This design was run with modified .lib files in place of the original ASAP7 PDK's. Gate delays, capacitances and power were changed (see the excerpt below), so these are not the results of the original ASAP7. The PDK's .lef, .gds and wire RC files are unchanged.

$ cat src/rtl/sc_posjug2_control.sv
// ---------------------------------------------------------------------------
// sc_posjug2_control
//
// Player-2 position controller. Two raw active-low push buttons move a
// one-hot position left (toward the MSB) or right (toward the LSB). A button
// held down auto-repeats the move every POSJUG2_REPEAT+1 cycles. At the ends
// of the row a move is refused and reported instead of wrapping around.
//
// Ports
//   SC_POSJUG2_CLOCK_50        in   system clock, rising-edge active
//   SC_POSJUG2_RESET_InHigh    in   asynchronous reset, active high
//   SC_POSJUG2_left_InLow      in   raw move-left button, active low
//   SC_POSJUG2_right_InLow     in   raw move-right button, active low
//   SC_POSJUG2_enable_InHigh   in   game running; low inhibits movement
//   SC_POSJUG2_clear_InHigh    in   synchronous return to POSJUG2_INITPOS
//   SC_POSJUG2_OutBUS          out  registered one-hot position
//   SC_POSJUG2_step_OutHigh    out  one-cycle pulse when the position moves
//   SC_POSJUG2_blocked_OutHigh out  one-cycle pulse when a move is refused
// ---------------------------------------------------------------------------
module sc_posjug2_control #(
  parameter int                           POSJUG2_DATAWIDTH = 8,
  parameter logic [POSJUG2_DATAWIDTH-1:0] POSJUG2_INITPOS   = 8'b0001_0000,
  parameter logic [23:0]                  POSJUG2_REPEAT    = 24'd6_250_000
) (
  input  logic                         SC_POSJUG2_CLOCK_50,
  input  logic                         SC_POSJUG2_RESET_InHigh,
  input  logic                         SC_POSJUG2_left_InLow,
  input  logic                         SC_POSJUG2_right_InLow,
  input  logic                         SC_POSJUG2_enable_InHigh,
  input  logic                         SC_POSJUG2_clear_InHigh,
  output logic [POSJUG2_DATAWIDTH-1:0] SC_POSJUG2_OutBUS,
  output logic                         SC_POSJUG2_step_OutHigh,
  output logic                         SC_POSJUG2_blocked_OutHigh
);

  typedef enum logic [1:0] {
    IDLE = 2'd0,
    STEP = 2'd1,
    HOLD = 2'd2
  } stateT;

  localparam logic DIR_LEFT  = 1'b0;  // toward MSB
  localparam logic DIR_RIGHT = 1'b1;  // toward LSB

  // HOLD counts down from REPEAT-1 to 0 and then spends one more cycle
  // deciding, so together with STEP the repeat period is REPEAT+1 cycles.
  localparam logic [23:0] CNT_RELOAD = POSJUG2_REPEAT - 24'd1;

  // Bit 0 = left button, bit 1 = right button (raw, active low).
  logic [1:0] rawButtons;
  logic [1:0] syncStage1Reg;
  logic [1:0] syncStage2Reg;

  logic leftPress;
  logic rightPress;

  stateT                        stateReg;
  logic                         dirReg;
  logic [23:0]                  cntReg;
  logic [POSJUG2_DATAWIDTH-1:0] posReg;
  logic                         stepReg;
  logic                         blockedReg;

  logic                         atEdge;
  logic [POSJUG2_DATAWIDTH-1:0] shiftedPos;
  logic                         dirHeld;
  logic                         oppositeHeld;

  assign rawButtons = {SC_POSJUG2_right_InLow, SC_POSJUG2_left_InLow};

  // Two-flop synchronizer. Reset value is 1 so a button reads as released
  // until its real level has crossed both stages.
  always_ff @(posedge SC_POSJUG2_CLOCK_50 or posedge SC_POSJUG2_RESET_InHigh) begin
    if (SC_POSJUG2_RESET_InHigh) begin
      syncStage1Reg <= 2'b11;
      syncStage2Reg <= 2'b11;
    end else begin
      syncStage1Reg <= rawButtons;
      syncStage2Reg <= syncStage1Reg;
    end
  end

  assign leftPress  = ~syncStage2Reg[0];
  assign rightPress = ~syncStage2Reg[1];

  // Move evaluation for the current direction. A one-hot value at the end
  // bit in the direction of travel cannot move without wrapping.
  always_comb begin
    atEdge       = 1'b0;
    shiftedPos   = posReg;
    dirHeld      = 1'b0;
    oppositeHeld = 1'b0;
    if (dirReg == DIR_LEFT) begin
      atEdge       = posReg[POSJUG2_DATAWIDTH-1];
      shiftedPos   = posReg << 1;
      dirHeld      = leftPress;
      oppositeHeld = rightPress;
    end else begin
      atEdge       = posReg[0];
      shiftedPos   = posReg >> 1;
      dirHeld      = rightPress;
      oppositeHeld = leftPress;
    end
  end

  // Control FSM with registered position and pulse outputs.
  always_ff @(posedge SC_POSJUG2_CLOCK_50 or posedge SC_POSJUG2_RESET_InHigh) begin
    if (SC_POSJUG2_RESET_InHigh) begin
      stateReg   <= IDLE;
      dirReg     <= DIR_LEFT;
      cntReg     <= 24'd0;
      posReg     <= POSJUG2_INITPOS;
      stepReg    <= 1'b0;
      blockedReg <= 1'b0;
    end else begin
      stepReg    <= 1'b0;
      blockedReg <= 1'b0;
      if (SC_POSJUG2_clear_InHigh) begin
        // Clear overrides everything, including a move in flight.
        stateReg <= IDLE;
        cntReg   <= 24'd0;
        posReg   <= POSJUG2_INITPOS;
      end else begin
        case (stateReg)
          IDLE: begin
            if (SC_POSJUG2_enable_InHigh && leftPress && !rightPress) begin
              dirReg   <= DIR_LEFT;
              stateReg <= STEP;
            end else if (SC_POSJUG2_enable_InHigh && rightPress && !leftPress) begin
              dirReg   <= DIR_RIGHT;
              stateReg <= STEP;
            end
          end

          STEP: begin
            // The move always completes; a dropped enable only prevents
            // entering the repeat phase.
            if (atEdge) begin
              blockedReg <= 1'b1;
            end else begin
              posReg  <= shiftedPos;
              stepReg <= 1'b1;
            end
            cntReg   <= CNT_RELOAD;
            stateReg <= SC_POSJUG2_enable_InHigh ? HOLD : IDLE;
          end

          HOLD: begin
            if (!SC_POSJUG2_enable_InHigh || !dirHeld || oppositeHeld) begin
              stateReg <= IDLE;
            end else if (cntReg == 24'd0) begin
              stateReg <= STEP;
            end else begin
              cntReg <= cntReg - 24'd1;
            end
          end

          default: stateReg <= IDLE;
        endcase
      end
    end
  end

  assign SC_POSJUG2_OutBUS          = posReg;
  assign SC_POSJUG2_step_OutHigh    = stepReg;
  assign SC_POSJUG2_blocked_OutHigh = blockedReg;

endmodule

$ cat config.mk
export PLATFORM = asap7
export DESIGN_NAME = sc_posjug2_control
export DESIGN_NICKNAME = d
export VERILOG_FILES = /design/src/rtl/sc_posjug2_control.sv
export SDC_FILE = /design/constraint.sdc
export NUM_CORES = 1
export LEC_CHECK = 0
export BC_NLDM_LIB_FILES = /design/modified/asap7sc7p5t_AO_RVT_FF_nldm_211120.lib /design/modified/asap7sc7p5t_INVBUF_RVT_FF_nldm_220122.lib /design/modified/asap7sc7p5t_OA_RVT_FF_nldm_211120.lib /design/modified/asap7sc7p5t_SIMPLE_RVT_FF_nldm_211120.lib /design/modified/asap7sc7p5t_SEQ_RVT_FF_nldm_220123.lib
export BUFFER_PORTS_ARGS = -buffer_cell BUFx2_ASAP7_75t_R
export CORE_UTILIZATION = 55
export CORNER = BC
export DETAILED_ROUTE_END_ITERATION = 8
export PLACE_DENSITY = 0.72
export RECOVER_POWER = 50
export SYNTH_ARGS = -nofsm -noshare
export SYNTH_HDL_FRONTEND = slang
export SYNTH_SLANG_ARGS = --single-unit
$ cat constraint.sdc
# times in ps, capacitances in fF
create_clock -name SC_POSJUG2_CLOCK_50 -period 320 [get_ports SC_POSJUG2_CLOCK_50]
set_input_delay 64 -clock SC_POSJUG2_CLOCK_50 [delete_from_list [all_inputs] [get_ports SC_POSJUG2_CLOCK_50]]
set_output_delay 64 -clock SC_POSJUG2_CLOCK_50 [all_outputs]
set_load 1 [all_outputs]
$ cat asap7_excerpts/config.mk
# Excerpt of asap7/config.mk
# A value set with ?= is a default, which the design's own settings replace.
export DONT_USE_CELLS          = *x1p*_ASAP7* *xp*_ASAP7*
export DONT_USE_CELLS          += SDF* ICG*
export MIN_ROUTING_LAYER       ?= M2
export MIN_CLK_ROUTING_LAYER   ?= M4
export MAX_ROUTING_LAYER       ?= M7
$ cat asap7_excerpts/tech.lef
# Excerpt of asap7/lef/asap7_tech_1x_201209.lef
LAYER M2
  TYPE ROUTING ;
  DIRECTION HORIZONTAL ;
  WIDTH 0.018 ;
  PITCH 0.045 0.036 ;
END M2
LAYER M3
  TYPE ROUTING ;
  DIRECTION VERTICAL ;
  PITCH 0.036 ;
  WIDTH 0.018 ;
END M3
LAYER M4
  TYPE ROUTING ;
  DIRECTION HORIZONTAL ;
  PITCH 0.048 ;
  WIDTH 0.024 ;
END M4
LAYER M5
  TYPE ROUTING ;
  DIRECTION VERTICAL ;
  PITCH 0.048 ;
  WIDTH 0.024 ;
END M5
LAYER M6
  TYPE ROUTING ;
  DIRECTION HORIZONTAL ;
  PITCH 0.064 ;
  WIDTH 0.032 ;
END M6
LAYER M7
  TYPE ROUTING ;
  DIRECTION VERTICAL ;
  PITCH 0.064 ;
  WIDTH 0.032 ;
  TYPE ROUTING ;
  DIRECTION VERTICAL ;
END M7
# Excerpt of asap7/lef/asap7sc7p5t_28_R_1x_220121a.lef
SITE asap7sc7p5t
  CLASS CORE ;
  SIZE 0.054 BY 0.270 ;
END asap7sc7p5t
$ cat asap7_excerpts/setRC.tcl
# Excerpt of asap7/setRC.tcl
# kohm/um and fF/um, for estimates until the routed wires are extracted.
set_layer_rc -layer M2 -resistance 4.62311E-02 -capacitance 1.84542E-01
set_layer_rc -layer M3 -resistance 3.63251E-02 -capacitance 1.53955E-01
set_layer_rc -layer M4 -resistance 2.03083E-02 -capacitance 1.89434E-01
set_layer_rc -layer M5 -resistance 1.93005E-02 -capacitance 1.71593E-01
set_layer_rc -layer M6 -resistance 1.18619E-02 -capacitance 1.76146E-01
set_layer_rc -layer M7 -resistance 1.25311E-02 -capacitance 1.47030E-01
set_wire_rc -signal -resistance 3.23151E-02 -capacitance 1.73323E-01
set_wire_rc -clock -resistance 5.13971E-02 -capacitance 1.44549E-01
$ cat asap7_excerpts/modified/cells.lib
/* Modified .lib (not the original ASAP7 values) */
/* An excerpt, not the whole library; the values are the modified ones that the flow read. It holds,
   for a selection of cell families, the type with the most total area after synthesis of the first
   run. It also covers part of the worst setup path after synthesis of the first run. Delay tables
   are given for some arcs of that path, cut to the rows and columns near its slews and loads.
   Further tables are examples, with their first few index points only. Units and nominal
   conditions, the same in each file, are given once. Everything else is left out. */
/* /design/modified/asap7sc7p5t_AO_RVT_FF_nldm_211120.lib (modified) */
library (asap7sc7p5t_AO_RVT_FF_nldm_211120) {
  delay_model : table_lookup;
  capacitive_load_unit (1,ff);
  leakage_power_unit : "1pW";
  time_unit : "1ps";
  voltage_unit : "1V";
  nom_voltage : 0.77;
  lu_table_template (delay_template_7x7_x1) {
    variable_1 : input_net_transition;
    variable_2 : total_output_net_capacitance;
  }
  power_lut_template (power_template_7x7_x1) {
    variable_1 : input_transition_time;
    variable_2 : total_output_net_capacitance;
  }
  cell (AO21x1_ASAP7_75t_R) {
    area : 0.08748;
    leakage_power () {
      value : 128.764;
    }
    pin (Y) {
      direction : output;
      function : "(A1 * A2) + (B)";
      timing () {
        related_pin : "A1";
        timing_sense : positive_unate;
        timing_type : combinational;
        cell_rise (delay_template_7x7_x1) {
          index_1 ("5, 10, 20");
          index_2 ("0.72, 1.44");
          values ( \
            "10.2136, 12.0977", \
            "10.9408, 12.8281", \
            "12.1449, 14.0667" \
          );
        }
      }
      internal_power () {
        related_pin : "B";
        when : "(!A1 * !A2)";
        rise_power (power_template_7x7_x1) {
          index_1 ("5, 10, 20");
          index_2 ("0.72, 1.44");
          values ( \
            "0.115844, 0.121293", \
            "0.110281, 0.114766", \
            "0.107024, 0.111089" \
          );
        }
      }
    }
    pin (A1) {
      direction : input;
      capacitance : 0.651008;
      rise_capacitance : 0.651008;
      fall_capacitance : 0.642177;
    }
    pin (A2) {
      direction : input;
      capacitance : 0.665882;
      rise_capacitance : 0.665882;
      fall_capacitance : 0.665701;
    }
    pin (B) {
      direction : input;
      capacitance : 0.666186;
      rise_capacitance : 0.658159;
      fall_capacitance : 0.666186;
    }
  }
}
/* /design/modified/asap7sc7p5t_INVBUF_RVT_FF_nldm_220122.lib (modified) */
library (asap7sc7p5t_INVBUF_RVT_FF_nldm_211120) {
  lu_table_template (delay_template_7x7_x1) {
    variable_1 : input_net_transition;
    variable_2 : total_output_net_capacitance;
  }
  cell (BUFx3_ASAP7_75t_R) {
    area : 0.08748;
    leakage_power () {
      value : 177.432;
    }
    pin (Y) {
      direction : output;
      function : "A";
    }
    pin (A) {
      direction : input;
      capacitance : 0.693513;
      rise_capacitance : 0.693366;
      fall_capacitance : 0.693513;
    }
  }
  cell (BUFx6f_ASAP7_75t_R) {
    area : 0.1458;
    pin (Y) {
      direction : output;
      function : "A";
      timing () {
        related_pin : "A";
        timing_sense : positive_unate;
        timing_type : combinational;
        cell_rise (delay_template_7x7_x1) {
          index_1 ("10, 20");
          index_2 ("2.88, 5.76, 11.52");
          values ( \
            "15.1787, 17.1899, 20.6552", \
            "18.1956, 20.2301, 23.7104" \
          );
        }
      }
    }
    pin (A) {
      direction : input;
      capacitance : 1.33316;
      rise_capacitance : 1.33316;
      fall_capacitance : 1.32962;
    }
  }
  cell (INVx1_ASAP7_75t_R) {
    area : 0.04374;
    leakage_power () {
      value : 31.6377;
    }
    pin (Y) {
      direction : output;
      function : "!A";
      timing () {
        related_pin : "A";
        timing_sense : negative_unate;
        timing_type : combinational;
        cell_rise (delay_template_7x7_x1) {
          index_1 ("5, 10, 20");
          index_2 ("0.72, 1.44, 2.88");
          values ( \
            "6.94988, 9.59248, 14.7671", \
            "8.92764, 11.8428, 16.9941", \
            "11.7266, 15.5987, 21.7003" \
          );
        }
      }
    }
    pin (A) {
      direction : input;
      capacitance : 0.957202;
      rise_capacitance : 0.957149;
      fall_capacitance : 0.957202;
    }
  }
}
/* /design/modified/asap7sc7p5t_OA_RVT_FF_nldm_211120.lib (modified) */
library (asap7sc7p5t_OA_RVT_FF_nldm_211120) {
  lu_table_template (delay_template_7x7_x1) {
    variable_1 : input_net_transition;
    variable_2 : total_output_net_capacitance;
  }
  power_lut_template (power_template_7x7_x1) {
    variable_1 : input_transition_time;
    variable_2 : total_output_net_capacitance;
  }
  cell (OA21x2_ASAP7_75t_R) {
    area : 0.10206;
    leakage_power () {
      value : 131.416;
    }
    pin (Y) {
      direction : output;
      function : "(A1 * B) + (A2 * B)";
      timing () {
        related_pin : "A1";
        timing_sense : positive_unate;
        timing_type : combinational;
        cell_rise (delay_template_7x7_x1) {
          index_1 ("10, 20");
          index_2 ("1.44, 2.88, 5.76");
          values ( \
            "18.8075, 21.5912, 26.3545", \
            "21.8889, 24.6439, 29.3975" \
          );
        }
      }
      internal_power () {
        related_pin : "B";
        when : "(!A1 * A2)";
        rise_power (power_template_7x7_x1) {
          index_1 ("5, 10");
          index_2 ("1.44, 2.88");
          values ( \
            "0.134871, 0.141113", \
            "0.131206, 0.137033" \
          );
        }
      }
    }
    pin (A1) {
      direction : input;
      capacitance : 0.723478;
      rise_capacitance : 0.71384;
      fall_capacitance : 0.723478;
    }
    pin (A2) {
      direction : input;
      capacitance : 0.758733;
      rise_capacitance : 0.758733;
      fall_capacitance : 0.758653;
    }
    pin (B) {
      direction : input;
      capacitance : 0.744496;
      rise_capacitance : 0.744496;
      fall_capacitance : 0.736225;
    }
  }
  cell (OAI21x1_ASAP7_75t_R) {
    area : 0.11664;
    pin (Y) {
      direction : output;
      function : "(!A1 * !A2) + (!B)";
      timing () {
        related_pin : "A2";
        timing_sense : negative_unate;
        timing_type : combinational;
        cell_fall (delay_template_7x7_x1) {
          index_1 ("5, 10");
          index_2 ("0.72, 1.44");
          values ( \
            "6.69336, 8.31157", \
            "7.67348, 9.39894" \
          );
        }
      }
    }
    pin (A1) {
      direction : input;
      capacitance : 1.44988;
      rise_capacitance : 1.44988;
      fall_capacitance : 1.43316;
    }
    pin (A2) {
      direction : input;
      capacitance : 1.26234;
      rise_capacitance : 1.2608;
      fall_capacitance : 1.26234;
    }
    pin (B) {
      direction : input;
      capacitance : 1.6133;
      rise_capacitance : 1.61258;
      fall_capacitance : 1.6133;
    }
  }
}
/* /design/modified/asap7sc7p5t_SIMPLE_RVT_FF_nldm_211120.lib (modified) */
library (asap7sc7p5t_SIMPLE_RVT_FF_nldm_250407) {
  lu_table_template (delay_template_7x7) {
    variable_1 : input_net_transition;
    variable_2 : total_output_net_capacitance;
  }
  cell (AND2x2_ASAP7_75t_R) {
    area : 0.08748;
    cell_leakage_power : 107.84;
    leakage_power () {
      value : 107.84;
    }
    pin (Y) {
      direction : output;
      function : "(A * B)";
    }
    pin (A) {
      direction : input;
      capacitance : 0.667322;
      rise_capacitance : 0.667322;
      fall_capacitance : 0.653998;
    }
    pin (B) {
      direction : input;
      capacitance : 0.680873;
      rise_capacitance : 0.679844;
      fall_capacitance : 0.680873;
    }
  }
  cell (AND2x4_ASAP7_75t_R) {
    area : 0.1458;
    pin (Y) {
      direction : output;
      function : "(A * B)";
      timing () {
        related_pin : "A";
        timing_sense : positive_unate;
        timing_type : combinational;
        cell_rise (delay_template_7x7) {
          index_1 ("5, 10, 20");
          index_2 ("2.88, 5.76, 11.52");
          values ( \
            "15.1502, 17.8236, 22.4381", \
            "16.1932, 18.8671, 23.4837", \
            "18.0139, 20.7035, 25.3534" \
          );
        }
      }
    }
    pin (A) {
      direction : input;
      capacitance : 1.33138;
      rise_capacitance : 1.33138;
      fall_capacitance : 1.3047;
    }
    pin (B) {
      direction : input;
      capacitance : 1.28301;
      rise_capacitance : 1.28074;
      fall_capacitance : 1.28301;
    }
  }
  cell (AND4x1_ASAP7_75t_R) {
    area : 0.10206;
    pin (Y) {
      direction : output;
      function : "(A * B * C * D)";
      timing () {
        related_pin : "D";
        timing_sense : positive_unate;
        timing_type : combinational;
        cell_rise (delay_template_7x7) {
          index_1 ("10, 20");
          index_2 ("0.72, 1.44");
          values ( \
            "23.6872, 26.7735", \
            "24.8001, 27.886" \
          );
        }
      }
    }
    pin (A) {
      direction : input;
      capacitance : 0.775956;
      rise_capacitance : 0.774538;
      fall_capacitance : 0.775956;
    }
    pin (B) {
      direction : input;
      capacitance : 0.724354;
      rise_capacitance : 0.724354;
      fall_capacitance : 0.711913;
    }
    pin (C) {
      direction : input;
      capacitance : 0.722291;
      rise_capacitance : 0.722291;
      fall_capacitance : 0.708746;
    }
    pin (D) {
      direction : input;
      capacitance : 0.743466;
      rise_capacitance : 0.743466;
      fall_capacitance : 0.729061;
    }
  }
  cell (AND5x2_ASAP7_75t_R) {
    area : 0.2916;
    pin (Y) {
      direction : output;
      function : "(A * B * C * D * E)";
      timing () {
        related_pin : "A";
        timing_sense : positive_unate;
        timing_type : combinational;
        cell_rise (delay_template_7x7) {
          index_1 ("10, 20");
          index_2 ("5.76, 11.52");
          values ( \
            "32.3419, 42.0667", \
            "35.0103, 44.708" \
          );
        }
      }
    }
    pin (A) {
      direction : input;
      capacitance : 1.28222;
      rise_capacitance : 1.27827;
      fall_capacitance : 1.28222;
    }
    pin (B) {
      direction : input;
      capacitance : 1.22555;
      rise_capacitance : 1.22555;
      fall_capacitance : 1.18896;
    }
    pin (C) {
      direction : input;
      capacitance : 1.26306;
      rise_capacitance : 1.26306;
      fall_capacitance : 1.22615;
    }
    pin (D) {
      direction : input;
      capacitance : 1.22377;
      rise_capacitance : 1.22377;
      fall_capacitance : 1.18266;
    }
    pin (E) {
      direction : input;
      capacitance : 1.20994;
      rise_capacitance : 1.20994;
      fall_capacitance : 1.16878;
    }
  }
  cell (NAND2x1_ASAP7_75t_R) {
    area : 0.08748;
    cell_leakage_power : 109.534;
    leakage_power () {
      value : 109.534;
    }
    pin (Y) {
      direction : output;
      function : "(!A) + (!B)";
      timing () {
        related_pin : "A";
        timing_sense : negative_unate;
        timing_type : combinational;
        cell_rise (delay_template_7x7) {
          index_1 ("5, 10, 20");
          index_2 ("0.72, 1.44");
          values ( \
            "10.3141, 12.9771", \
            "12.494, 15.1729", \
            "16.3514, 19.5389" \
          );
        }
      }
    }
    pin (A) {
      direction : input;
      capacitance : 1.31636;
      rise_capacitance : 1.31636;
      fall_capacitance : 1.27528;
    }
    pin (B) {
      direction : input;
      capacitance : 1.31827;
      rise_capacitance : 1.31631;
      fall_capacitance : 1.31827;
    }
  }
  cell (NOR2x1_ASAP7_75t_R) {
    area : 0.08748;
    cell_leakage_power : 48.6253;
    leakage_power () {
      value : 48.6253;
    }
    pin (Y) {
      direction : output;
      function : "(!A * !B)";
      timing () {
        related_pin : "A";
        timing_sense : negative_unate;
        timing_type : combinational;
        cell_rise (delay_template_7x7) {
          index_1 ("5, 10, 20");
          index_2 ("0.72, 1.44, 2.88");
          values ( \
            "5.90341, 7.54702, 10.7617", \
            "6.96379, 8.65986, 11.8906", \
            "8.3299, 10.3521, 13.942" \
          );
        }
      }
    }
    pin (A) {
      direction : input;
      capacitance : 1.34001;
      rise_capacitance : 1.29488;
      fall_capacitance : 1.34001;
    }
    pin (B) {
      direction : input;
      capacitance : 1.35815;
      rise_capacitance : 1.35815;
      fall_capacitance : 1.35574;
    }
  }
  cell (OR3x1_ASAP7_75t_R) {
    area : 0.08748;
    cell_leakage_power : 100.473;
    leakage_power () {
      value : 100.473;
    }
    pin (Y) {
      direction : output;
      function : "(A) + (B) + (C)";
      timing () {
        related_pin : "A";
        timing_sense : positive_unate;
        timing_type : combinational;
        cell_rise (delay_template_7x7) {
          index_1 ("5, 10");
          index_2 ("0.72, 1.44");
          values ( \
            "8.88712, 10.7388", \
            "10.1391, 11.9931" \
          );
        }
      }
    }
    pin (A) {
      direction : input;
      capacitance : 0.790971;
      rise_capacitance : 0.790971;
      fall_capacitance : 0.789485;
    }
    pin (B) {
      direction : input;
      capacitance : 0.741956;
      rise_capacitance : 0.727767;
      fall_capacitance : 0.741956;
    }
    pin (C) {
      direction : input;
      capacitance : 0.781984;
      rise_capacitance : 0.766127;
      fall_capacitance : 0.781984;
    }
  }
  cell (TIEHIx1_ASAP7_75t_R) {
    area : 0.04374;
    cell_leakage_power : 1.79888;
    leakage_power () {
      value : 1.79888;
    }
    pin (H) {
      direction : output;
      function : "1";
    }
  }
  cell (XOR2x2_ASAP7_75t_R) {
    area : 0.16038;
    cell_leakage_power : 157.72;
    leakage_power () {
      value : 157.72;
    }
    pin (Y) {
      direction : output;
      function : "(A * !B) + (!A * B)";
      timing () {
        related_pin : "A";
        timing_sense : non_unate;
        timing_type : combinational;
        cell_rise (delay_template_7x7) {
          index_1 ("5, 10");
          index_2 ("1.44, 2.88, 5.76");
          values ( \
            "26.2874, 29.2294, 34.2376", \
            "27.9572, 30.9039, 35.9111" \
          );
        }
      }
    }
    pin (A) {
      direction : input;
      capacitance : 1.42403;
      rise_capacitance : 1.31377;
      fall_capacitance : 1.42403;
    }
    pin (B) {
      direction : input;
      capacitance : 1.54689;
      rise_capacitance : 1.54689;
      fall_capacitance : 1.53754;
    }
  }
}
/* /design/modified/asap7sc7p5t_SEQ_RVT_FF_nldm_220123.lib (modified) */
library (asap7sc7p5t_SEQ_RVT_FF_nldm_220123) {
  lu_table_template (delay_template_7x7) {
    variable_1 : input_net_transition;
    variable_2 : total_output_net_capacitance;
  }
  power_lut_template (passive_power_template_7x1) {
    variable_1 : input_transition_time;
  }
  cell (DFFASRHQNx1_ASAP7_75t_R) {
    area : 0.37908;
    leakage_power () {
      value : 282.193;
    }
    pin (QN) {
      direction : output;
      function : "IQN";
      timing () {
        related_pin : "CLK";
        timing_sense : non_unate;
        timing_type : rising_edge;
        cell_rise (delay_template_7x7) {
          index_1 ("5, 10, 20");
          index_2 ("0.72, 1.44");
          values ( \
            "31.0329, 33.9997", \
            "32.3056, 35.2808", \
            "34.5801, 37.5557" \
          );
        }
      }
    }
    pin (CLK) {
      direction : input;
      capacitance : 0.62894;
      rise_capacitance : 0.62894;
      fall_capacitance : 0.628698;
      internal_power () {
        when : "(!D * !RESETN * !SETN * !QN)";
        rise_power (passive_power_template_7x1) {
          index_1 ("5, 10");
          values ( \
            "0.297705, 0.293397" \
          );
        }
      }
    }
    pin (D) {
      direction : input;
      capacitance : 0.779286;
      rise_capacitance : 0.779286;
      fall_capacitance : 0.775639;
    }
    pin (RESETN) {
      direction : input;
      capacitance : 1.00364;
      rise_capacitance : 1.00364;
      fall_capacitance : 1.00038;
    }
    pin (SETN) {
      direction : input;
      capacitance : 1.45558;
      rise_capacitance : 1.45264;
      fall_capacitance : 1.45558;
    }
    ff (IQN,IQNN) {
      clear : "!SETN";
      clocked_on : "CLK";
      next_state : "!D";
      preset : "!RESETN";
    }
  }
}
(results with the modified .lib)
# Word-level counts from Yosys, hierarchy flattened
# Cells that the tools add are included.
[op_classes]
eq_ne = 7
n_shift = 0
multipliers = 0
n_lt_le_gt_ge = 0
n_reduce_logical = 17
n_div = 0
n_bitwise = 3
addsub = 1
n_mux = 26
[ops]
columns = ["cell", "count"]
rows = [
  ["24-bit two-way mux", 3],
  ["24-bit case mux with 2 select lines", 1],
  ["8-bit two-way mux", 4],
  ["24-bit logical NOT", 1],
  ["24-bit by 1-bit subtractor with 24-bit output, second input constant", 1],
  ["2-bit two-way mux", 6],
  ["1-bit two-way mux", 11],
  ["4-bit inequality test, second input constant", 2],
  ["3-bit inequality test, second input constant", 2],
  ["2-bit case mux with 3 select lines", 1],
  ["3-bit AND reduction", 2],
  ["1-bit logical AND", 4],
  ["2-bit AND reduction", 2],
  ["2-bit nonzero test", 2],
  ["1-bit NOT", 3],
  ["3-bit nonzero test", 1],
  ["2-bit by 1-bit == test with 1-bit output, second input constant", 1],
  ["2-bit == test, second input constant", 1],
  ["1-bit logical NOT", 2],
  ["2-bit logical NOT", 1],
  ["1-bit logical OR", 2],
  ["2-bit inequality test, second input constant", 1],
]
[word_totals]
ff_bits = 41
out_inout_bits = 10
word_cells = 62
inputBits = 6
memories = 0
latch_bits = 0
mem_bits_ro = 0
ramBits = 0

# Depth between registers and ports, before layout
# Gate-level depths: netlist of the first run.
[logic_depth]
ltp_word = 8
ltp_mapped = 9
depth_no_buf = 6

# Worst setup path after synthesis of the first run
# Ideal clock, no wire load.
[synth_timing]
path_type = "flip-flop to flip-flop"
startpoint = "register cntReg[0]"
endpoint = "register cntReg[10]"
synth_period_minus_slack_ps = 234.6
setup_ps = 5.5
path_stages_with_launch = 10
path_buffers = 3
t_required_ps = 314.5
t_arrival_ps = 229.1
setup_slack_ps = 85.4
cell_sequence = "DFFASRHQNx1 -> BUFx6f -> AND4x1 -> BUFx6f -> AND2x4 -> AND5x2 -> OA31x2 -> BUFx12f -> OA21x2 -> OAI21x1"
[synth_between]
elab_chain_cells = 5
word_cells_on_any_way = 8
classes_between = "add/sub (1); eq/ne (1); mux (4); reduce/logical (2)"
[synth_lines]
columns = ["element", "line_no", "text"]
rows = [
  ["from (decl)", "59", "logic [23:0] cntReg;"],
  ["from (signal assigned)", "154", "cntReg <= cntReg - 24'd1;"],
  ["24-bit by 1-bit subtractor with 24-bit output", "154", ""],
  ["24-bit two-way mux", "151", "end else if (cntReg == 24'd0) begin"],
  ["24-bit two-way mux", "149", "if (!SC_POSJUG2_enable_InHigh || !dirHeld || oppositeHeld) begin"],
  ["24-bit case mux with 2 select lines", "124", "case (stateReg)"],
  ["24-bit two-way mux", "118", "if (SC_POSJUG2_clear_InHigh) begin"],
]
# Several ways; a longest one is shown, not always the timed one. The select of a mux whose other input is x is not followed.
# A chain may end at the register's enable or synchronous reset.

# Final worst setup path of the first run
[layout_timing]
startpoint = "register dirReg"
endpoint = "register cntReg[7]"
[layout_between]
elab_chain_cells = 6
word_cells_on_any_way = 7
classes_between = "eq/ne (1); mux (2); reduce/logical (4)"
[layout_lines]
columns = ["element", "line_no", "text"]
rows = [
  ["from (decl)", "58", "logic dirReg;"],
  ["from (signal assigned)", "110", "dirReg <= DIR_LEFT;"],
  ["from (signal assigned)", "127", "dirReg <= DIR_LEFT;"],
  ["from (signal assigned)", "130", "dirReg <= DIR_RIGHT;"],
  ["1-bit two-way mux", "93", "if (dirReg == DIR_LEFT) begin"],
  ["1-bit logical NOT", "149", ""],
  ["1-bit logical OR", "149", ""],
  ["1-bit logical OR (*)", "149", ""],
  ["3-bit inequality test (no line) (*)", "n/a", ""],
  ["3-bit AND reduction (no line) (*)", "n/a", ""],
]
# Every way passes the cells marked *; elsewhere a longest branch is shown, timed or not.

# Cells and area after synthesis of the first run, for the excerpt's cell types
[synth_cell_usage]
columns = ["lib_cell", "count", "total_area_um2"]
rows = [
  ["DFFASRHQNx1", 41, 15.542],
  ["AO21x1", 28, 2.449],
  ["OA21x2", 18, 1.837],
  ["OAI21x1", 15, 1.750],
  ["AND2x2", 18, 1.575],
  ["INVx1", 29, 1.268],
  ["NAND2x1", 12, 1.050],
  ["OR3x1", 11, 0.962],
  ["AND4x1", 6, 0.612],
  ["BUFx3", 4, 0.350],
  ["NOR2x1", 4, 0.350],
  ["AND5x2", 1, 0.292],
  ["BUFx6f", 2, 0.292],
  ["XOR2x2", 1, 0.160],
  ["AND2x4", 1, 0.146],
  ["TIEHIx1", 1, 0.044],
  ["types not in the excerpt (14)", 49, 5.788],
  ["total", 241, 34.467],
]

# Cell delays on the worst setup path before layout of the first run
# Ideal clock, no wire load.
[synth_launch]
path_type = "flip-flop to flip-flop"
launch_clock_arrival_ps = 0.0
[synth_path_arcs]
columns = ["lib_cell", "arc", "edges", "input_slew_ps", "fanout", "load_fF", "arc_delay_ps"]
rows = [
  ["DFFASRHQNx1", "CLK->QN", "rise->rise", 0.0, 1, 1.33, 32.3],
  ["BUFx6f", "A->Y", "rise->rise", 14.9, 6, 5.21, 18.3],
  ["AND4x1", "D->Y", "rise->rise", 10.4, 1, 1.33, 26.4],
  ["BUFx6f", "A->Y", "rise->rise", 15.5, 7, 7.40, 19.8],
  ["AND2x4", "A->Y", "rise->rise", 13.0, 4, 4.01, 17.8],
  ["AND5x2", "A->Y", "rise->rise", 10.9, 4, 4.14, 29.8],
  ["OA31x2", "A3->Y", "rise->rise", 21.6, 8, 7.69, 35.7],
  ["BUFx12f", "A->Y", "rise->rise", 30.3, 10, 9.45, 22.3],
  ["OA21x2", "A1->Y", "rise->rise", 11.7, 1, 1.26, 19.0],
  ["OAI21x1", "A2->Y", "rise->fall", 9.3, 1, 0.78, 7.7],
]
[synth_path_end]
t_arrival_ps = 229.1
t_required_ps = 314.5
setup_slack_ps = 85.4

(results with the modified .lib)
==> results.md, run 1 <==
* Register area at 15.54 um^2
* Detailed placement HPWL at 430.5 um
* Fin util at 63.42%
* Global-route wire length before repair at 962 um
* Endpoints failing setup at 0
* Largest net degree at the start of global routing at 24
* Clk_skew at 5.906 ps
* Synth Flop Type: DFFASRHQNx1
* M2 WL at 229 um
* Sequential share of the synthesized area at 45.09%
* CTS resizes at 0
* Comb pwr share at 35.3%
* Worst vdd ir at 2963 uV
* Hold buffer count at CTS at 0
* M3 WL at 271 um
* # rows at 29
* GR Overflow Total at 0
* Clock tree buffer depth at 2
* Clk sinks at 41
* Via count at 2363
* Max Cap Violations at 0
* Port bufs at 15
* Synth area leader: DFFASRHQNx1
* Hold violation total from the final report at 0
* Yosys reg bits at 41
* CP Launch Type: register
* DRC at 0
* Setup repair bufs after CTS at 0
* Die X at 9.916 um
* Slew Viols, Final at 0
* Status: finished clean
* Root Buffer: BUFx2
* Ordered cell list for the critical path: INVx1, OR3x1, AO21x1, OAI21x1, BUFx3, NAND2x1, AOI21x1
* Arrival @ worst endpoint at 306 ps
* Pint at 229.9 uW
* CP required at 358 ps
* Final #Nets at 303
* Top cells by area, synth: DFFASRHQNx1 (45%), AO21x1 (7.1%), OA21x2 (5.3%), OAI21x1 (5.1%), AND2x2 (4.6%)
* Area Growth Syn to Fin at 13.58%
* 1st-pass router iterations at 4
* Syn Std Cell Area at 34.47 um^2
* Critical path's slowest cell: DFFASRHQNx1
* Sequential share of power at 35.6%
* Setup TNS at 0 ps
* # fillers at 339
* Worst relative slew slack at 36.35%
* Worst Max-Slew Pin Slew at 203.7 ps
* Commonest cells after routing, fill and taps aside: DFFASRHQNx1 (41), TIEHIx1 (41), INVx1 (29), AO21x1 (28), BUFx2 (22)
* Asr flop ratio synth at 100.0%
* Synth Area per Inst at 0.1430 um^2
* Total GRT Usage at 7.574%
* Setup CP Type: reg -> reg
* Sw power at 194.8 uW
* Cell area after layout at 39.15 um^2
* Crit-path max FO at 17
* Area after DPL at 38.26 um^2
* I/O Pins at 16
* Clock power share at 29.1%
* Die Footprint at 98.33 um^2
* # diodes at 0
* M4 Routed Length at 53 um
* Layout cell share with drive strength beyond 1 at 24.16%
* Iteration-0 DRC Markers at 72
* WHS at 13.49 ps
* DR vias/cell at 6.638
* Synth Instances at 241
* Crit-path max cell delay at 65 ps
* Static leakage at 0.02426 uW
* Wire per inst at 1.598 um
* Die Height at 9.916 um
* DP Worst Slack at 51.45 ps
* Sw frac at 45.86%
* Initial core utilization at 55.83%
* Clock transition at path regs at 37 ps
* Min-Delay Path Class: in -> reg
* Skew-Pair Late Insertion Delay at 51 ps
* DRT Wirelength at 569 um
* Routability cong. at 0.5719
* CP endpoint kind: register
* Final Cycle Share at 83.80%
* PwrDens at 10850 mW/mm^2
* RSZ-0062 raised after global routing: no
* Detail Route Antenna Nets at 0
* CTS tree: done
* Top-area cell type share of the netlist area at 45.09%
* Total CTS buffers at 5
* Area of the multi-input gates at 16.42 um^2
* Fin crit period at 268.2 ps
* Post-route setup slack at 51.82 ps
* Core region area at 61.73 um^2
* Library cells used by synthesis at 30
* Vias in the first global route at 2090
* Maximum clock rate at 3729 MHz
* Synth Warn # at 1
* Maximum level of the CTS H-tree at 2
cells in the mapped netlist, drive strengths merged (2+ instances only):
cell       count
DFFASRHQN     41
INV           29
AO21          28
AND2          19
OA21          18
OAI21         15
AND3          13
NAND2         12
OR3           12
BUF           11
AOI21         10
OAI22          8
AND4           7
AND5           5
NOR2           4
AO22           2
power by group through the flow:
stage	combinational [uW]	clock (uW)	sequential, uW
after floorplan	141	0	150
after global placement	148	0	155
after detailed placement	149	0	155
after CTS	149	125	151
after global routing	156	131	153
final	150	124	151
cell type report:
| type | count | area share, % |
|---|---|---|
| Multi-Input combinational cell | 159 | 41.94 |
| Sequential cell | 41 | 39.70 |
| Tie cell | 41 | 4.581 |
| Inverter | 29 | 3.240 |
| Tap cell | 58 | 4.320 |
| Clock buffer | 8 | 2.384 |
| Timing Repair Buffer | 20 | 3.836 |
worst paths after layout:
kind                                             from                               end  slack, ps  cells past startpoint
max                                dirReg$_DFFE_PP0P_             cntReg[7]$_DFFE_PP0P_         52                      7
min                            SC_POSJUG2_right_InLow        syncStage1Reg[1]$_DFF_PP1_         13                      1
max reg2reg                        dirReg$_DFFE_PP0P_             cntReg[7]$_DFFE_PP0P_         52                      7
min reg2reg                syncStage1Reg[1]$_DFF_PP1_        syncStage2Reg[1]$_DFF_PP1_         32                      1
max in group asynchronous     SC_POSJUG2_RESET_InHigh            cntReg[19]$_DFFE_PP0P_        134                      3
min in group asynchronous     SC_POSJUG2_RESET_InHigh  SC_POSJUG2_OutBUS[2]$_DFFE_PP0P_         68                      2
kinds of logic (layout without fill, tap and decap cells):
family	Yosys count	after routing	share of synthesized area [%]
XOR/XNOR	1	1	0.4653
buffers and inverters	40	57	7.149
AND/OR/NAND/NOR	73	73	20.05
AO/OA/AOI/OAI	85	85	27.12
other	1	41	0.1269
flip-flops	41	41	45.09
flip-flops by register name, summed over array words and instances (netlist names):
register                    count
stateReg                        2
SC_POSJUG2_step_OutHigh         1
syncStage2Reg                   2
SC_POSJUG2_OutBUS               8
SC_POSJUG2_blocked_OutHigh      1
dirReg                          1
cntReg                         24
syncStage1Reg                   2
worst max-delay path, delay by kind of cell, from the launching register on:
family                 cells  cell delay [ps]
AO/OA/AOI/OAI              3               89
flip-flops                 1               65
buffers and inverters      2               60
AND/OR/NAND/NOR            2               39
routing by layer:
metal	share of wire, %	vias up	track usage [%]
M1	-	908	-
M2	40	1304	18.70
M3	48	131	14.20
M4	9.3	20	2.109
M5	2.6	0	2.243
M6	0	0	0
M7	0	-	0
metrics by stage:
stage / power (uW) / std cells
2_1_floorplan: 291.4 / 281
6_report: 424.8 / 356
3_5_place_dp: 303.6 / 348
4_1_cts: 425.1 / 356
3_3_place_gp: 303.0 / 348
5_1_grt: 439.9 / 356
Note: power is estimated with default switching activity, not from simulation.
==> run 2: changes to the inputs <==
- PLACE_DENSITY: 0.72 -> 0.75
- clock period: 320 -> 230 ps (I/O delays scaled with it)
(results with the modified .lib)
==> results.md, run 2 (synthesis gave the netlist of run 1 again) <==
* Pwr Total at 618.5 uW (was 424.8 uW)
* Crit-path max cell delay at 44 ps (was 65 ps)
* DRC at 0 (unchanged)
* Non-filler cells, final at 391 (was 356)
* Max FFs per register at 24 (unchanged)
* Hold violation total from the final report at 0 (unchanged)
* Routability cong. at 0.5513 (was 0.5719)
* Total CTS buffers at 5 (unchanged)
* Slew Viols, Final at 0 (unchanged)
* Die Footprint at 98.33 um^2 (unchanged)
* Wire per inst at 1.593 um (was 1.598 um)
* Worst vdd ir at 4448 uV (was 2963 uV)
* Area of the multi-input gates at 16.45 um^2 (was 16.42 um^2)
* # fillers at 345 (was 339)
* I/O Pins at 16 (unchanged)
* Worst R2R End: cntReg[23]$_DFFE_PP0P_ (was cntReg[7]$_DFFE_PP0P_)
* Skew-Pair Late Insertion Delay at 52 ps (was 51 ps)
* Final #Nets at 338 (was 303)
* Port bufs at 15 (unchanged)
* Final Cycle Share at 97.72% (was 83.80%)
* Commonest cells after routing, fill and taps aside: DFFASRHQNx1 (41), TIEHIx1 (41), BUFx3 (34), INVx1 (29), AO21x1 (28) (was DFFASRHQNx1 (41), TIEHIx1 (41), INVx1 (29), AO21x1 (28), BUFx2 (22))
* Die X at 9.916 um (unchanged)
* Setup TNS at 0 ps (unchanged)
* Layout cell share with drive strength beyond 1 at 32.73% (was 24.16%)
* CP required at 270 ps (was 358 ps)
* Maximum clock rate at 4449 MHz (was 3729 MHz)
* Cells after DPL at 373 (was 348)
* Fin crit period at 224.8 ps (was 268.2 ps)
* DP Worst Slack at 6.330 ps (was 51.45 ps)
* GR Overflow Total at 0 (unchanged)
* Register area at 15.54 um^2 (unchanged)
* Total GRT Usage at 8.073% (was 7.574%)
* Post-route setup slack at 5.235 ps (was 51.82 ps)
* # diodes at 0 (unchanged)
* Clk sinks at 41 (unchanged)
* Critical path's slowest cell: DFFASRHQNx1 (unchanged)
* PwrDens at 14630 mW/mm^2 (was 10850 mW/mm^2)
* Clock transition at path regs at 40 ps (was 37 ps)
* Maximum level of the CTS H-tree at 2 (unchanged)
* Min-Delay Path Class: in -> reg (unchanged)
* Vias in the first global route at 2308 (was 2090)
* Die Height at 9.916 um (unchanged)
* 1st-pass router iterations at 4 (unchanged)
* Reg with most FFs: cntReg (unchanged)
* Area Growth Syn to Fin at 22.63% (was 13.58%)
* RR Startpoint: cntReg[2]$_DFFE_PP0P_ (was dirReg$_DFFE_PP0P_)
* Crit-path max FO at 6 (was 17)
* Setup CP Type: reg -> reg (unchanged)
* Hold path depth at 2 (was 1)
* Detailed placement HPWL at 465 um (was 430.5 um)
* Worst Hold End: syncStage1Reg[0]$_DFF_PP1_ (was syncStage1Reg[1]$_DFF_PP1_)
* Worst relative slew slack at 63.43% (was 36.35%)
* Static leakage at 0.02969 uW (was 0.02426 uW)
* Clock tree buffer depth at 2 (unchanged)
* Core region area at 61.73 um^2 (unchanged)
* # rows at 29 (unchanged)
* Arrival @ worst endpoint at 264 ps (was 306 ps)
* DRT Wirelength at 623 um (was 569 um)
* DR vias/cell at 6.448 (was 6.638)
* Clk_skew at 5.359 ps (was 5.906 ps)
* Detail Route Antenna Nets at 0 (unchanged)
* Global-route wire length before repair at 1029 um (was 962 um)
* Worst Max-Slew Pin Slew at 117.0 ps (was 203.7 ps)
* HP Start: SC_POSJUG2_left_InLow (was SC_POSJUG2_right_InLow)
* CP Launch Type: register (unchanged)
* Largest net degree at the start of global routing at 19 (was 24)
* Ordered cell list for the critical path: AND4x2, BUFx6f, AND3x2, AND4x1, NAND2x1, OAI21x1, AND3x1 (was INVx1, OR3x1, AO21x1, OAI21x1, BUFx3, NAND2x1, AOI21x1)
* Root Buffer: BUFx2 (unchanged)
* Iteration-0 DRC Markers at 39 (was 72)
* Via count at 2521 (was 2363)
* CP Launch Point: cntReg[2]$_DFFE_PP0P_ (was dirReg$_DFFE_PP0P_)
* CP endpoint kind: register (unchanged)
* Status: finished clean (unchanged)
* Initial core utilization at 55.83% (unchanged)
* Max Cap Violations at 0 (unchanged)
* Worst R2R Path Depth at 7 (unchanged)
* R2R setup slack at 5 ps (was 52 ps)
* Endpoints failing setup at 0 (unchanged)
* CTS tree: done (unchanged)
-- run 2: changes by cell type in the layout (fill, tap and decap cells not counted) --
cell    before  now
AND3x1      13   12
AND3x2       0    1
AND4x1       6    5
AND4x2       1    2
BUFx2       22   24
BUFx3        3   34
BUFx6f       1    2
INVx4        0    1
-- run 2: cell type report --
class,count,share of cell area [%]
tie,41,4.243
inverter,29,3.001
tap,58,4.001
clock inverter,1,0.2070
clock buffer,7,1.863
sequential,41,36.77
timing repair buffer,55,11.00
multi-input combinational,159,38.91
-- run 2: critical path, delay by kind of cell (launching register included) --
kind                   cells  cell delay, ps
AND/OR/NAND/NOR            5             133
AO/OA/AOI/OAI              1              14
buffers and inverters      1              21
flip-flops                 1              44
-- run 2: timing repair --
action / in CTS / in global routing
hold endpoints to repair: 2 / 0
setup buffers: 2 / 6
pin swaps: 1 / 0
gates resized for setup: 0 / 2
hold buffers: 2 / 0
setup endpoints to repair: 5 / 8
cloned: 0 / 0
-- run 2: routing by layer --
layer	routed length, um	GRT usage (%)
M7	0	0
M6	0	0
M5	14	2.459
M4	58	1.985
M3	307	16.02
M2	243	19.08
-- run 2: stage by stage --
stage,utilization (%),cell area [um^2],hold WS (ps)
3_3_place_gp,65.80,40.62,30.56
6_report,68.47,42.27,7.671
2_1_floorplan,-,36.44,30.32
5_1_grt,68.47,42.27,3.881
3_5_place_dp,65.80,40.62,31.27
4_1_cts,67.74,41.82,6.647
-- run 2: worst max-delay path by stage --
stage | endpoint | slack [ps]
after floorplan | cntReg[10]$_DFFE_PP0P_ | -5
after global placement | cntReg[17]$_DFFE_PP0P_ | 7
after detailed placement | cntReg[17]$_DFFE_PP0P_ | 6
after CTS | cntReg[20]$_DFFE_PP0P_ | 2
after global routing | cntReg[23]$_DFFE_PP0P_ | -0.2
final | cntReg[23]$_DFFE_PP0P_ | 5
-- run 2: report_power, final --
| group | internal, uW | total (uW) | switching, uW |
|---|---|---|---|
| combinational | 92.0 | 251 | 159 |
| clock | 61.1 | 171 | 110 |
| sequential | 179 | 197 | 17.9 |
